==> config.mk <==
export PLATFORM = ihp-sg13g2
export DESIGN_NAME = fru_pla_cfg_ctrl
export DESIGN_NICKNAME = d
export VERILOG_FILES = /design/src/rtl/fru_pla_cfg_ctrl.sv
export SDC_FILE = /design/constraint.sdc
export NUM_CORES = 1
export LEC_CHECK = 0
export ABC_CLOCK_PERIOD_IN_PS = 1020
export BUFFER_PORTS_ARGS = -buffer_cell sg13g2_buf_2
export CAP_MARGIN = 10
export CORE_MARGIN = 17
export CORE_UTILIZATION = 45
export CTS_CLUSTER_DIAMETER = 120
export DETAILED_ROUTE_END_ITERATION = 16
export PLACE_DENSITY = 0.74
export SYNTH_ARGS = -nofsm -noshare
export SYNTH_HDL_FRONTEND = slang
export SYNTH_SLANG_ARGS = --single-unit
==> constraint.sdc <==
create_clock -name clk -period 1.02 [get_ports clk]
set_input_delay 0.051 -clock clk [delete_from_list [all_inputs] [get_ports clk]]
set_output_delay 0.051 -clock clk [all_outputs]
set_load 0.03 [all_outputs]
==> src/rtl/fru_pla_cfg_ctrl.sv <==
// FRU PLA configuration controller: assembles a packet of entries in shadow
// registers and commits them atomically. Optional lock: FRU_PLA_CFG_LOCK_EN.
//   state   | meaning
//   IDLE    | waiting for first beat of a packet
//   LOAD    | collecting beats into shadow
//   DRAIN   | packet overflowed (or locked), discarding beats until Last
//   ERR_END | reject packet, set CfgErr
//   COMMIT  | copy shadow to active, pulse CfgDone
module fru_pla_cfg_ctrl #(
  parameter int INPUT_SIZE   = 2,
  parameter int OUTPUT_SIZE  = 4,
  parameter int SEGMENT_SIZE = 2,
  localparam int MUX_W   = $clog2(INPUT_SIZE),
  localparam int MT_W    = 2**SEGMENT_SIZE,
  localparam int ENTRY_W = MUX_W + MT_W
) (
  input  logic                          clk,
  input  logic                          rst_n,
  input  logic                          CfgValid,
  output logic                          CfgReady,
  input  logic [ENTRY_W-1:0]            CfgData,
  input  logic                          CfgLast,
  input  logic                          ErrClr,
`ifdef FRU_PLA_CFG_LOCK_EN
  input  logic                          Lock,
  output logic                          CfgLocked,
`endif
  output logic [OUTPUT_SIZE*MUX_W-1:0]  RegMux,
  output logic [OUTPUT_SIZE*MT_W-1:0]   RegMintermORSelect,
  output logic                          CfgDone,
  output logic                          CfgErr,
  output logic                          CfgBusy
);

  localparam int PTR_W = $clog2(OUTPUT_SIZE + 1);
  localparam logic [PTR_W-1:0] LAST_PTR = PTR_W'(OUTPUT_SIZE - 1);

  typedef enum logic [2:0] {
    S_IDLE, S_LOAD, S_DRAIN, S_ERR_END, S_COMMIT
  } state_e;

  state_e                                state_q, state_d;
  logic [PTR_W-1:0]                      ptr_q, ptr_d;
  logic [OUTPUT_SIZE-1:0][ENTRY_W-1:0]   shadow_q, shadow_d;
  logic [OUTPUT_SIZE-1:0][MUX_W-1:0]     mux_q, mux_d;
  logic [OUTPUT_SIZE-1:0][MT_W-1:0]      mt_q, mt_d;
  logic                                  done_q, done_d;
  logic                                  err_q, err_d;
  logic                                  locked_q, locked_d;
  logic                                  rdy;

  always_ff @(posedge clk or negedge rst_n) begin
    if (!rst_n) begin
      state_q  <= S_IDLE;
      ptr_q    <= '0;
      shadow_q <= '0;
      mux_q    <= '0;
      mt_q     <= '0;
      done_q   <= 1'b0;
      err_q    <= 1'b0;
      locked_q <= 1'b0;
    end else begin
      state_q  <= state_d;
      ptr_q    <= ptr_d;
      shadow_q <= shadow_d;
      mux_q    <= mux_d;
      mt_q     <= mt_d;
      done_q   <= done_d;
      err_q    <= err_d;
      locked_q <= locked_d;
    end
  end

  always_comb begin
    state_d  = state_q;
    ptr_d    = ptr_q;
    shadow_d = shadow_q;
    mux_d    = mux_q;
    mt_d     = mt_q;
    done_d   = 1'b0;
    err_d    = err_q & ~ErrClr;
    locked_d = locked_q;
    rdy      = 1'b0;
`ifdef FRU_PLA_CFG_LOCK_EN
    if (state_q == S_IDLE && Lock) locked_d = 1'b1;
`endif
    case (state_q)
      S_IDLE: begin
        rdy = 1'b1;
        if (CfgValid) begin
          if (locked_q) begin
            state_d = CfgLast ? S_ERR_END : S_DRAIN;
          end else begin
            shadow_d[0] = CfgData;
            ptr_d       = PTR_W'(1);
            if (CfgLast)                    state_d = (OUTPUT_SIZE == 1) ? S_COMMIT : S_ERR_END;
            else if (LAST_PTR == '0)        state_d = S_DRAIN;
            else                            state_d = S_LOAD;
          end
        end
      end
      S_LOAD: begin
        rdy = 1'b1;
        if (CfgValid) begin
          for (int i = 0; i < OUTPUT_SIZE; i++)
            if (ptr_q == PTR_W'(i)) shadow_d[i] = CfgData;
          ptr_d = ptr_q + PTR_W'(1);
          if (CfgLast)                 state_d = (ptr_q == LAST_PTR) ? S_COMMIT : S_ERR_END;
          else if (ptr_q == LAST_PTR)  state_d = S_DRAIN;
        end
      end
      S_DRAIN: begin
        rdy = 1'b1;
        if (CfgValid && CfgLast) state_d = S_ERR_END;
      end
      S_ERR_END: begin
        err_d    = 1'b1;
        shadow_d = '0;
        ptr_d    = '0;
        state_d  = S_IDLE;
      end
      S_COMMIT: begin
        for (int i = 0; i < OUTPUT_SIZE; i++) begin
          mux_d[i] = shadow_q[i][ENTRY_W-1:MT_W];
          mt_d[i]  = shadow_q[i][MT_W-1:0];
        end
        done_d  = 1'b1;
        ptr_d   = '0;
        state_d = S_IDLE;
      end
      default: state_d = S_IDLE;
    endcase
  end

  // Ready is forced low while reset is held even though the state is IDLE.
  assign CfgReady           = rdy & rst_n;
  assign RegMux             = mux_q;
  assign RegMintermORSelect = mt_q;
  assign CfgDone            = done_q;
  assign CfgErr             = err_q;
  assign CfgBusy            = (state_q != S_IDLE);
`ifdef FRU_PLA_CFG_LOCK_EN
  assign CfgLocked          = locked_q;
`endif

endmodule

== Yosys cells after proc, flatten, opt, wreduce, memory -nomap -nowiden ==
Cells that the tools add are included.
Word-level totals
  bits in registers: 48
  input bits: 10
  output and inout bits: 24
  logic and storage cells: 72
Cells by class
  $add $sub $neg: 1
  equality and inequality tests: 15
  muxes and demuxes: 22
  bitwise gates (word level): 3
  reduce and logical (&&, ||, !) cells: 15
Operators by type and width (count)
  $pmux 15 s2: 1
  $mux 5: 5
  $mux 3: 8
  $mux 20: 1
  $pmux 3 s3: 2
  $pmux 5 s3: 1
  $ne 2x2->1 const B: 7
  $eq 3x2->1 const B: 4
  $reduce_and 3->1: 4
  $reduce_bool 3->1: 3
  $reduce_and 4->1: 2
  $eq 3x1->1 const B: 2
  $logic_not 3->1: 2
  $add 3x1->3 const B: 1
  $eq 3x3->1 const B: 1
  $mux 1: 3
  $ne 3x3->1 const B: 1
  $reduce_or 3->1: 1
  $and 1x1->1: 2
  $mux 2: 1
  $reduce_bool 2->1: 1
  $reduce_or 2->1: 1
  $logic_and 1x1->1: 1
  $not 1->1: 1

== Depth between registers and ports, before layout ==
Gate-level depths: netlist (run 1).
  word-level depth: 5
  gate-level depth with buffers: 5
  mapped depth without buffers: 4

== Least setup slack after synthesis (run 1) ==
No wires, ideal clock.
  path kind: register -> register
  from: register state_q[2]
  to: register mt_q (netlist bit RegMintermORSelect[12])
  library setup time: 122 ps
  arrival: 765 ps
  required time: 898 ps
  slack: 132 ps
  cell stages (with the launch flop): 5
  buffers on the path: 1
  period minus slack after synthesis: 888 ps
  path through: dfrbpq_1 > inv_2 > nor3_2 > buf_8 > mux2_1
On the way
  word-level cells in the longest chain between the ends: 1
RTL lines
  from (decl): line 42  | state_e state_q, state_d;
  from (signal assigned): line 63  | state_q <= state_d;
  $eq 3x3->1: line 87  | case (state_q)
  to (signal assigned): line 67  | mt_q <= mt_d;
  to (decl): line 46  | logic [OUTPUT_SIZE-1:0][MT_W-1:0] mt_q, mt_d;
No other way between the ends.
A chain may end at the register's enable or synchronous reset.

== Final worst setup path (run 1) ==
  from: register state_q[2]
  to: output port CfgReady
On the way
  word-level cells in the longest chain between the ends: 4
  elaborated cells on any way between the ends: 6
  those cells by class: 2 x eq/ne; 1 x mux; 1 x bitwise; 2 x reduce/logical
RTL lines
  $eq 3x1->1, or another cell as far along: line 87
  $reduce_or 3->1 (no source line) (*)
  $mux 1 (*): line 87
  $and 1x1->1 (*): line 136  | assign CfgReady = rdy & rst_n;
  to (decl): line 20  | output logic CfgReady,
Mark *: on every way between the ends. The rest lies on a longest branch, timed or not.

==> reports/qor.log, run 1 <==
INFO  final_layout   final_nets=229
INFO  synthesis      syn-mean-instance-area=24.1um^2
INFO  placement      dp.final_hpwl=4780um
INFO  sta            hold_slack=0.0123ns
INFO  sta            finalSetupViolCount=0
INFO  clock_network  cts_buffers=9
INFO  worst_setup_path timing.setup.critical_path_class=flop to output port
INFO  worst_setup_path start_kind=flop
INFO  grt            groute.layer.metal4.usage=0.0902%
INFO  grt            grt_antenna_before_repair=0
INFO  floorplanning  die_width=126um
INFO  drt            drt.antenna.violating_nets=0
INFO  placement      pre_cts_slack=-0.00813ns
INFO  placement      place.port_buffers=33
INFO  synthesis      netlist_top_cells_area=sg13g2_dfrbpq_1 (62%), sg13g2_mux2_1 (20%), sg13g2_o21ai_1 (2.4%)
INFO  sta            fin_ws=0.0772ns
INFO  outcome        result_of_the_run=finished clean
INFO  final_layout   post-route-util=54.8%
INFO  sta            fanout_violations=0
INFO  sta            final_min_period_over_clock_period=92.4%
INFO  clock_network  cts_tree=done
INFO  grt            grt_pass1_vias=1499
INFO  drt            post_drt_wl_per_cell=28.2um
INFO  synthesis      netlist_top_cells_count=sg13g2_dfrbpq_1 (48), sg13g2_mux2_1 (41), sg13g2_o21ai_1 (10)
INFO  power_and_ir_drop power.static_leakage=254nW
INFO  drt            drc_errors=0
INFO  floorplanning  rows=23
INFO  hold_path      kind_of_path_behind_the_tightest_hold_check=input port to flop
INFO  synthesis      synthCells=157
INFO  final_layout   seqCellArea=2360um^2
INFO  grt            groute.layer.metal2.usage=14.4%
INFO  grt            grt_max_usage_layer=Metal2
INFO  drt            drt-vias-per-instance=6.17
INFO  grt            grt_first_pass_wirelength=9740um
INFO  job            cap_violations=0
INFO  sta            slew_headroom=92.0%
INFO  grt            gr-total-overflow=0
INFO  sta            rsz0062_at_grt=false
INFO  drt            drt-total-wl=6120um
INFO  synthesis      mappedNetlistNets=167
INFO  synthesis      post-synth-top-area-fraction=62.2%
INFO  sta            hold_viol_final=0
INFO  synthesis      yosysMostFrequentCell=sg13g2_dfrbpq_1
INFO  final_layout   fillCellCount=408
INFO  sta            final.min_clock_period=0.943ns
INFO  synthesis      synth.yosys.seq_area_share=62.2%
INFO  synthesis      post_synthesis_cell_area=3780um^2
INFO  drt            first_iter_violations=82
INFO  synthesis      yosys_register_bits=48
INFO  sta            final_skew=0.00564ns
INFO  sta            max_freq=1060MHz
INFO  power_and_ir_drop ir_worst_vdd=11.9mV
INFO  floorplanning  dieArea=15800um^2
INFO  clock_network  cts.clk_slew.worst_paths=0.04ns
INFO  sta            worstMarginPinSlew=0.200ns
INFO  final_layout   area_of_combinational_cells_with_multiple_inputs=1300um^2
INFO  synthesis      yosys.cell_types.count=26
INFO  sta            final-max-slew-violation-count=0
INFO  worst_setup_path worstSetupEndpointType=output port
INFO  final_layout   areaGrowthSynthToFinish=15.0%
INFO  floorplanning  core-area=7930um^2
INFO  placement      gp_congestion=0.485
INFO  grt            global_route.usage.total=5.60%
INFO  synthesis      yosys_warnings=1
INFO  drt            first_pass_iters=4
INFO  clock_network  clk_latency=0.22ns
INFO  clock_network  clockBufferDepth=2
INFO  clock_network  tritoncts_num_sinks=48
INFO  floorplanning  die-height=126um
INFO  floorplanning  io_pins=34
INFO  floorplanning  initial_core_util=47.7%
INFO  drt            route.vias.total=1338
INFO  grt            groute.layer.metal3.usage=8.62%
INFO  synthesis      synth_top_cell_by_area=sg13g2_dfrbpq_1
INFO  worst_setup_path critPathArrivalTime=0.89ns
INFO  floorplanning  tapCellCount=0
INFO  synthesis      synthFlopType=sg13g2_dfrbpq_1
INFO  power_and_ir_drop powerDensity=1390nW/um^2
INFO  clock_network  clk_root_buffer_cell=sg13g2_buf_4
INFO  grt            maximum_number_of_pins_on_one_net_before_global_route_repair=9
INFO  clock_network  cts_htree_levels=3
INFO  worst_setup_path cp_required=0.97ns
INFO  final_layout   layout-drive-gt1-share=32.3%
INFO  final_layout   antenna_cells_inserted=0
INFO  worst_setup_path critical_path.max_fanout=7
==> metal layers <==
metal   vias up  wire, um
Metal5        -         0
Metal4        0       107
Metal3       28      2670
Metal2      600      3340
Metal1      710         -
==> worst paths after layout <==
kind                       startpoint            to  slack [ns]  cells after the start
max reg2reg                state_q[0]  shadow_q[16]        0.08                      4
max in group asynchronous       rst_n        CfgErr        0.55                      3
min in group asynchronous       rst_n       CfgDone        0.06                      1
max                        state_q[2]      CfgReady        0.08                      5
min reg2reg                    CfgErr        CfgErr        0.29                      2
min                           CfgLast    state_q[2]        0.01                      2
==> cells by family (layout without fill, tap and decap cells) <==
group | count (synthesis) | in the layout | synth area share, %
AOI/OAI and AO/OA | 18 | 18 | 4.46
buffers and inverters | 10 | 70 | 3.26
DFF | 48 | 48 | 62.2
muxes | 41 | 41 | 19.7
and+or+nand+nor | 40 | 40 | 10.4
==> final cells by class <==
class / count / share of cell area [%]
flip-flops and latches: 48 / 54.3
clock buffers: 9 / 3.01
inverters: 5 / 0.668
multi-input cells: 99 / 30.0
repair buffers: 56 / 12.1
==> registers in the layout (all words and copies together), names as in the netlist <==
signal              flops
CfgDone                 1
CfgErr                  1
RegMintermORSelect     16
RegMux                  4
ptr_q                   3
shadow_q               20
state_q                 3
==> what timing repair did <==
item / CTS / global route
setup endpoints to repair: 7 / 26
hold endpoints to repair: 1 / 0
hold buffers: 1 / 0
setup buffers: 2 / 0
pin swaps: 1 / 1
resized for setup: 2 / 6
==> layout by cell type, fill, tap and decap left out, drive strengths merged <==
| cell type | instances |
|---|---|
| buf | 64 |
| or3 | 1 |
| o21ai | 10 |
| and3 | 1 |
| nand2b | 4 |
| nor2 | 8 |
| nor3 | 3 |
| nand3b | 2 |
| a21oi | 5 |
| dlygate4sd3 | 1 |
| a22oi | 3 |
| mux2 | 41 |
| nor2b | 5 |
| dfrbpq | 48 |
| nand3 | 4 |
| nand2 | 7 |
| inv | 5 |
| and2 | 5 |
==> report_power, final <==
| group | internal (W) | switching (W) | total, W |
|---|---|---|---|
| logic | 0.000843 | 0.000774 | 0.00162 |
| clock network | 0.000324 | 0.000379 | 0.000704 |
| registers | 0.00345 | 0.000276 | 0.00373 |
==> stage by stage <==
| stage | instances | setup TNS [ns] | area (um^2) | power [W] |
|---|---|---|---|---|
| global route | 217 | 0 | 4350 | 0.00633 |
| detailed placement | 205 | -0.0262 | 4160 | 0.00534 |
| global placement | 205 | 0 | 4160 | 0.00527 |
| floorplan | 157 | 0 | 3780 | 0.00489 |
| finish | 217 | 0 | 4350 | 0.00605 |
| CTS | 217 | 0 | 4330 | 0.00606 |
==> critical path, cell delays in order (launching register included) <==
cell and delay (ns):
sg13g2_dfrbpq_2 0.21, sg13g2_inv_2 0.04, sg13g2_buf_2 0.11, sg13g2_nand2_1 0.07, sg13g2_a21oi_1 0.09, sg13g2_buf_2 0.14
(Power assumes the default switching activity.)
==> run 2, diff against run 1 <==
--- a/config.mk
+++ b/config.mk
@@ -13,5 +13,5 @@
 export CTS_CLUSTER_DIAMETER = 120
 export DETAILED_ROUTE_END_ITERATION = 16
-export PLACE_DENSITY = 0.74
+export PLACE_DENSITY = 0.67
 export SYNTH_ARGS = -nofsm -noshare
 export SYNTH_HDL_FRONTEND = slang
==> constraint.sdc (replaced) <==
create_clock -name clk -period 1.02 [get_ports clk]
set_input_delay 0.051 -clock clk [delete_from_list [all_inputs] [get_ports clk]]
set_output_delay 0.051 -clock clk [all_outputs]
set_load 0.005 [all_outputs]
==> run 2 against run 1 <==
Design area up 2.8%. Combinational power about the same. Total power down 0.72%. Critical path type is now flop to flop. Largest cell class unchanged.
==> reports/qor.log, run 2 (same netlist as run 1, synthesis figures left out) <==
INFO  final_layout   final_cell_mix=sg13g2_dfrbpq_1 (44), sg13g2_mux2_1 (41), sg13g2_buf_2 (41), sg13g2_buf_4 (15), sg13g2_buf_1 (15)
INFO  worst_setup_path critical_path.max_fanout=7
INFO  power_and_ir_drop power.static_leakage=245nW
INFO  clock_network  cts.clk_slew.worst_paths=0.05ns
INFO  placement      pre_cts_slack=-0.0146ns
INFO  drt            drt.antenna.violating_nets=0
INFO  clock_network  cts_buffers=9
INFO  job            cap_violations=0
INFO  clock_network  clockBufferDepth=2
INFO  grt            grt_first_pass_wirelength=9760um
INFO  final_layout   max_ffs_per_register=20
INFO  worst_setup_path crit_start=ptr_q[0]
INFO  sta            final_skew=0.00673ns
INFO  final_layout   final_common_cell=sg13g2_dfrbpq_1
INFO  power_and_ir_drop ir_worst_vdd=8.49mV
INFO  final_layout   registers.top_by_ff_count=shadow_q
INFO  floorplanning  dieArea=15800um^2
INFO  drt            routedLengthmetal2=3410um
INFO  final_layout   fillCellCount=413
INFO  drt            routed_length_on_metal3=2670um
INFO  final_layout   post-route-util=56.4%
INFO  worst_setup_path worstSetupEndpointType=flop
INFO  worst_setup_path critPathSlowestCell=sg13g2_dfrbpq_1
INFO  power_and_ir_drop powerDensity=1340nW/um^2
INFO  clock_network  cts_htree_levels=3
INFO  grt            global_route.usage.total=5.72%
INFO  grt            maximum_number_of_pins_on_one_net_before_global_route_repair=9
INFO  outcome        result_of_the_run=finished clean
INFO  worst_setup_path worst_setup_path_endpoint=shadow_q[12]
INFO  worst_setup_path ff2ff_path_depth=6
INFO  grt            gr-total-overflow=0
INFO  drt            first_pass_iters=4
INFO  placement      dp.final_hpwl=4670um
INFO  drt            route.vias.total=1382
INFO  sta            max_freq=1040MHz
INFO  clock_network  tritoncts_num_sinks=48
INFO  worst_setup_path regToRegStartpoint=ptr_q[0]
INFO  hold_path      kind_of_path_behind_the_tightest_hold_check=input port to asynchronous set/reset pin
INFO  worst_setup_path critPathArrivalTime=1.07ns
INFO  placement      place.port_buffers=33
INFO  floorplanning  rows=23
INFO  sta            final.min_clock_period=0.962ns
INFO  placement      gp_congestion=0.515
INFO  final_layout   final_nets=239
INFO  floorplanning  tapCellCount=0
INFO  sta            slew_headroom=92.4%
INFO  floorplanning  io_pins=34
INFO  worst_setup_path crit_chain=buf_4, nor2b_1, a21oi_1, nand2b_2, buf_2, mux2_1
INFO  drt            post_drt_wl_per_cell=27.0um
INFO  worst_setup_path start_kind=flop
INFO  sta            fanout_violations=0
INFO  final_layout   layout-drive-gt1-share=33.0%
INFO  sta            final-max-slew-violation-count=0
INFO  sta            final_min_period_over_clock_period=94.3%
INFO  sta            hold_viol_final=0
INFO  placement      dpl.cell_count=210
INFO  floorplanning  core-area=7930um^2
INFO  final_layout   seqCellArea=2360um^2
INFO  sta            rsz0062_at_grt=false
INFO  final_layout   areaGrowthSynthToFinish=18.3%
INFO  floorplanning  die_width=126um
INFO  clock_network  clk_latency=0.23ns
INFO  power_and_ir_drop p_total=0.00600W
INFO  final_layout   antenna_cells_inserted=0
INFO  sta            fin_ws=0.0578ns
INFO  worst_setup_path cp_required=1.13ns
INFO  drt            drt-vias-per-instance=6.09
INFO  grt            grt_antenna_before_repair=0
INFO  drt            first_iter_violations=74
INFO  grt            grt_pass1_vias=1480
INFO  worst_setup_path timing.setup.critical_path_class=flop to flop
INFO  floorplanning  initial_core_util=47.7%
INFO  floorplanning  die-height=126um
INFO  drt            metal4_wirelength=60um
INFO  clock_network  clk_root_buffer_cell=sg13g2_buf_4
INFO  clock_network  cts_tree=done
INFO  drt            drt-total-wl=6140um
INFO  drt            drc_errors=0
INFO  sta            finalSetupViolCount=0
INFO  final_layout   final_cells=227
INFO  sta            worstMarginPinSlew=0.190ns
INFO  worst_setup_path regToRegSetupSlack=0.06ns
INFO  worst_setup_path max_stage_delay=0.19ns
INFO  final_layout   area_of_combinational_cells_with_multiple_inputs=1300um^2
INFO  worst_setup_path reg2reg_to=shadow_q[12]
[run 2: changes by cell type in the layout (fill, tap and decap cells not counted), sizes merged]
cell         delta
buf             +9
dlygate4sd3     +1
[run 2: worst max-delay path: cells and delay by family (launching register included)]
kind,cells,cell delay [ns]
AO/OA/AOI/OAI,1,0.10
buffers and inverters,2,0.18
flip-flops,1,0.19
multiplexers,1,0.13
AND/OR/NAND/NOR,2,0.22
[run 2: final cells by class]
type | instances | area share, %
multi-input cells | 99 | 29.2
clock buffers | 9 | 2.92
inverters | 5 | 0.649
repair buffers | 66 | 14.5
flip-flops and latches | 48 | 52.8
[run 2: per-stage QoR]
stage          instance area (um^2)  setup TNS, ns  hold slack, ns
3_5_place_dp                   4210        -0.0460           0.197
2_1_floorplan                  3780              0           0.132
4_1_cts                        4390              0          0.0355
6_report                       4470              0          0.0382
5_1_grt                        4470              0          0.0243
3_3_place_gp                   4210              0           0.194
[run 2: how the worst min path moves through the flow]
| stage | start | end | slack (ns) | cells past startpoint |
|---|---|---|---|---|
| final | rst_n | shadow_q[12] | 0.04 | 1 |
| after global routing | rst_n | RegMintermORSelect[9] | 0.02 | 1 |
| after CTS | rst_n | shadow_q[12] | 0.04 | 1 |
| after detailed placement | ErrClr | CfgErr | 0.20 | 2 |
| after global placement | ErrClr | CfgErr | 0.19 | 2 |
| after floorplan | ErrClr | CfgErr | 0.13 | 1 |
[run 2: per-layer routing]
layer / track usage [%] / part of all wire, %
Metal5: 0 / 0
Metal3: 8.42 / 44
Metal2: 15.3 / 55
Metal4: 0 / 0.98
[run 2: repair_timing]
action	CTS	global route
gates resized for setup	1	8
hold endpoints to repair	2	0
endpoints found under the setup margin	6	27
hold buffers	2	0
pin swaps	1	4
setup buffers	1	5
[run 2: where the power goes]
group	total (W)	switching [W]	internal (W)
Combinational	0.00161	0.000673	0.000936
Sequential	0.00369	0.000241	0.00345
Clock	0.000705	0.000381	0.000324
==> run 3, diff against run 2 <==
Settings changed: HOLD_SLACK_MARGIN set to 0.12.
==> run 3 against run 2 <==
Non-clock buffer count is 5 higher. Sequential power barely moved. Global-route usage is essentially flat. Largest power group unchanged.
==> reports/qor.log, run 3 (same netlist as run 1, synthesis figures left out) <==
INFO  drt            drt-vias-per-instance=6.03
INFO  clock_network  clk_latency=0.23ns
INFO  power_and_ir_drop comb_power_share=26.9%
INFO  final_layout   antenna_cells_inserted=0
INFO  drt            drt-total-wl=6170um
INFO  final_layout   layout-drive-gt1-share=32.3%
INFO  clock_network  tritoncts_num_sinks=48
INFO  drt            post_drt_wl_per_cell=26.6um
INFO  clock_network  cts_htree_levels=3
INFO  clock_network  cts.clk_slew.worst_paths=0.05ns
INFO  final_layout   final_cell_mix=sg13g2_dfrbpq_1 (44), sg13g2_mux2_1 (41), sg13g2_buf_2 (40), sg13g2_buf_4 (16), sg13g2_buf_1 (15)
INFO  power_and_ir_drop power.static_leakage=241nW
INFO  final_layout   final_nets=244
INFO  hold_path      holdCritStartpoint=CfgData[2]
INFO  placement      placedInstanceArea=4210um^2
INFO  drt            first_pass_iters=4
INFO  power_and_ir_drop power_frac_clock=11.8%
INFO  sta            worstMarginPinSlew=0.189ns
INFO  final_layout   areaGrowthSynthToFinish=20.6%
INFO  clock_network  clockBufferDepth=2
INFO  grt            maximum_number_of_pins_on_one_net_before_global_route_repair=9
INFO  sta            hold_viol_final=0
INFO  floorplanning  die_width=126um
INFO  outcome        result_of_the_run=finished clean
INFO  drt            routed_length_on_metal3=2690um
INFO  drt            first_iter_violations=62
INFO  floorplanning  tapCellCount=0
INFO  sta            finalSetupViolCount=0
INFO  grt            grt_antenna_before_repair=0
INFO  worst_setup_path critPathArrivalTime=1.07ns
INFO  final_layout   fin_area=4560um^2
INFO  worst_setup_path reg2reg_to=shadow_q[12]
INFO  sta            hold_slack=0.139ns
INFO  worst_setup_path critical_path.max_fanout=7
INFO  worst_setup_path worstSetupEndpointType=flop
INFO  power_and_ir_drop powerDensity=1320nW/um^2
INFO  power_and_ir_drop sequentialPowerShare=61.3%
INFO  power_and_ir_drop ir_worst_vdd=8.49mV
INFO  hold_path      kind_of_path_behind_the_tightest_hold_check=input port to flop
INFO  clock_network  clk_root_buffer_cell=sg13g2_buf_4
INFO  floorplanning  rows=23
INFO  sta            final_skew=0.00610ns
INFO  grt            global_route.usage.total=5.74%
INFO  floorplanning  io_pins=34
INFO  drt            routedLengthmetal2=3420um
INFO  hold_path      timing.hold.worst_endpoint=shadow_q[17]
INFO  sta            slew_headroom=92.5%
INFO  floorplanning  die-height=126um
INFO  worst_setup_path crit_start=ptr_q[0]
INFO  final_layout   max_ffs_per_register=20
INFO  drt            route.vias.total=1400
INFO  placement      place.port_buffers=33
INFO  worst_setup_path regToRegStartpoint=ptr_q[0]
INFO  clock_network  cts_buffers=9
INFO  worst_setup_path ff2ff_path_depth=6
INFO  worst_setup_path cp_required=1.13ns
INFO  final_layout   registers.top_by_ff_count=shadow_q
INFO  grt            grt_pass1_vias=1499
INFO  drt            drc_errors=0
INFO  floorplanning  core-area=7930um^2
INFO  sta            rsz0062_at_grt=false
INFO  floorplanning  initial_core_util=47.7%
INFO  job            cap_violations=0
INFO  worst_setup_path regToRegSetupSlack=0.06ns
INFO  grt            grt_first_pass_wirelength=9830um
INFO  sta            final.min_clock_period=0.962ns
INFO  placement      dp.final_hpwl=4670um
INFO  final_layout   final_common_cell=sg13g2_dfrbpq_1
INFO  sta            final-max-slew-violation-count=0
INFO  drt            metal4_wirelength=55um
INFO  worst_setup_path timing.setup.critical_path_class=flop to flop
INFO  sta            fanout_violations=0
INFO  clock_network  cts_tree=done
INFO  sta            max_freq=1040MHz
INFO  power_and_ir_drop net_switching_power_of_the_design=0.00130W
INFO  floorplanning  dieArea=15800um^2
INFO  power_and_ir_drop p_int=0.00472W
INFO  drt            drt.antenna.violating_nets=0
INFO  hold_path      hold_depth=3
INFO  placement      gp_congestion=0.515
INFO  worst_setup_path start_kind=flop
INFO  grt            gr-total-overflow=0
INFO  power_and_ir_drop sw_frac_of_total=21.6%
INFO  sta            final_min_period_over_clock_period=94.4%
-- run 3: worst max path at each step --
stage,end,cells after the start
floorplan,RegMintermORSelect[12],4
global placement,RegMintermORSelect[0],5
detailed placement,shadow_q[1],3
CTS,shadow_q[9],4
global route,ptr_q[2],6
finish,shadow_q[12],6
-- run 3: cell type report --
cell class / instances / area [um^2]
inverters: 5 / 29.0
fillers: 410 / 3370
repair buffers: 71 / 735
flip-flops and latches: 48 / 2360
clock buffers: 9 / 131
multi-input cells: 99 / 1300
-- run 3: worst max-delay path, cell delays in order (launching register included) --
cell and delay [ns]:
sg13g2_dfrbpq_1 0.19, sg13g2_buf_4 0.09, sg13g2_nor2b_1 0.10, sg13g2_a21oi_1 0.10, sg13g2_nand2b_2 0.12, sg13g2_buf_2 0.09
sg13g2_mux2_1 0.13
-- run 3: per-stage QoR --
stage                     setup WS (ns)  cells  power [W]  TNS [ns]  util [%]
after floorplan                   0.133    157    0.00473         0         -
after global placement           0.0484    210    0.00513         0      53.1
after detailed placement        -0.0146    210    0.00520   -0.0460      53.1
after CTS                       0.00760    227    0.00595         0      56.4
after global routing            0.00534    232    0.00632         0      57.5
final                            0.0576    232    0.00602         0      57.5
-- run 3: repair_timing --
action                     4_1_cts  5_1_grt
setup endpoints to repair        6       27
hold endpoints to repair        22        0
hold buffers                     7        0
resized for setup                1        9
setup buffers                    1        5
pin swaps                        1        4
-- run 3: power groups by stage --
stage	clock network (W)	logic (W)	registers, W
2_1_floorplan	0	0.00107	0.00366
3_3_place_gp	0	0.00144	0.00369
3_5_place_dp	0	0.00148	0.00372
4_1_cts	0.000731	0.00153	0.00368
5_1_grt	0.000801	0.00178	0.00375
6_report	0.000708	0.00162	0.00369
-- run 3: metal layers --
layer	vias to the layer above	track usage [%]	share of wire [%]
Metal1	740	-	-
Metal2	648	15.3	55
Metal3	12	8.48	44
Metal4	0	0	0.89
Metal5	-	0	0
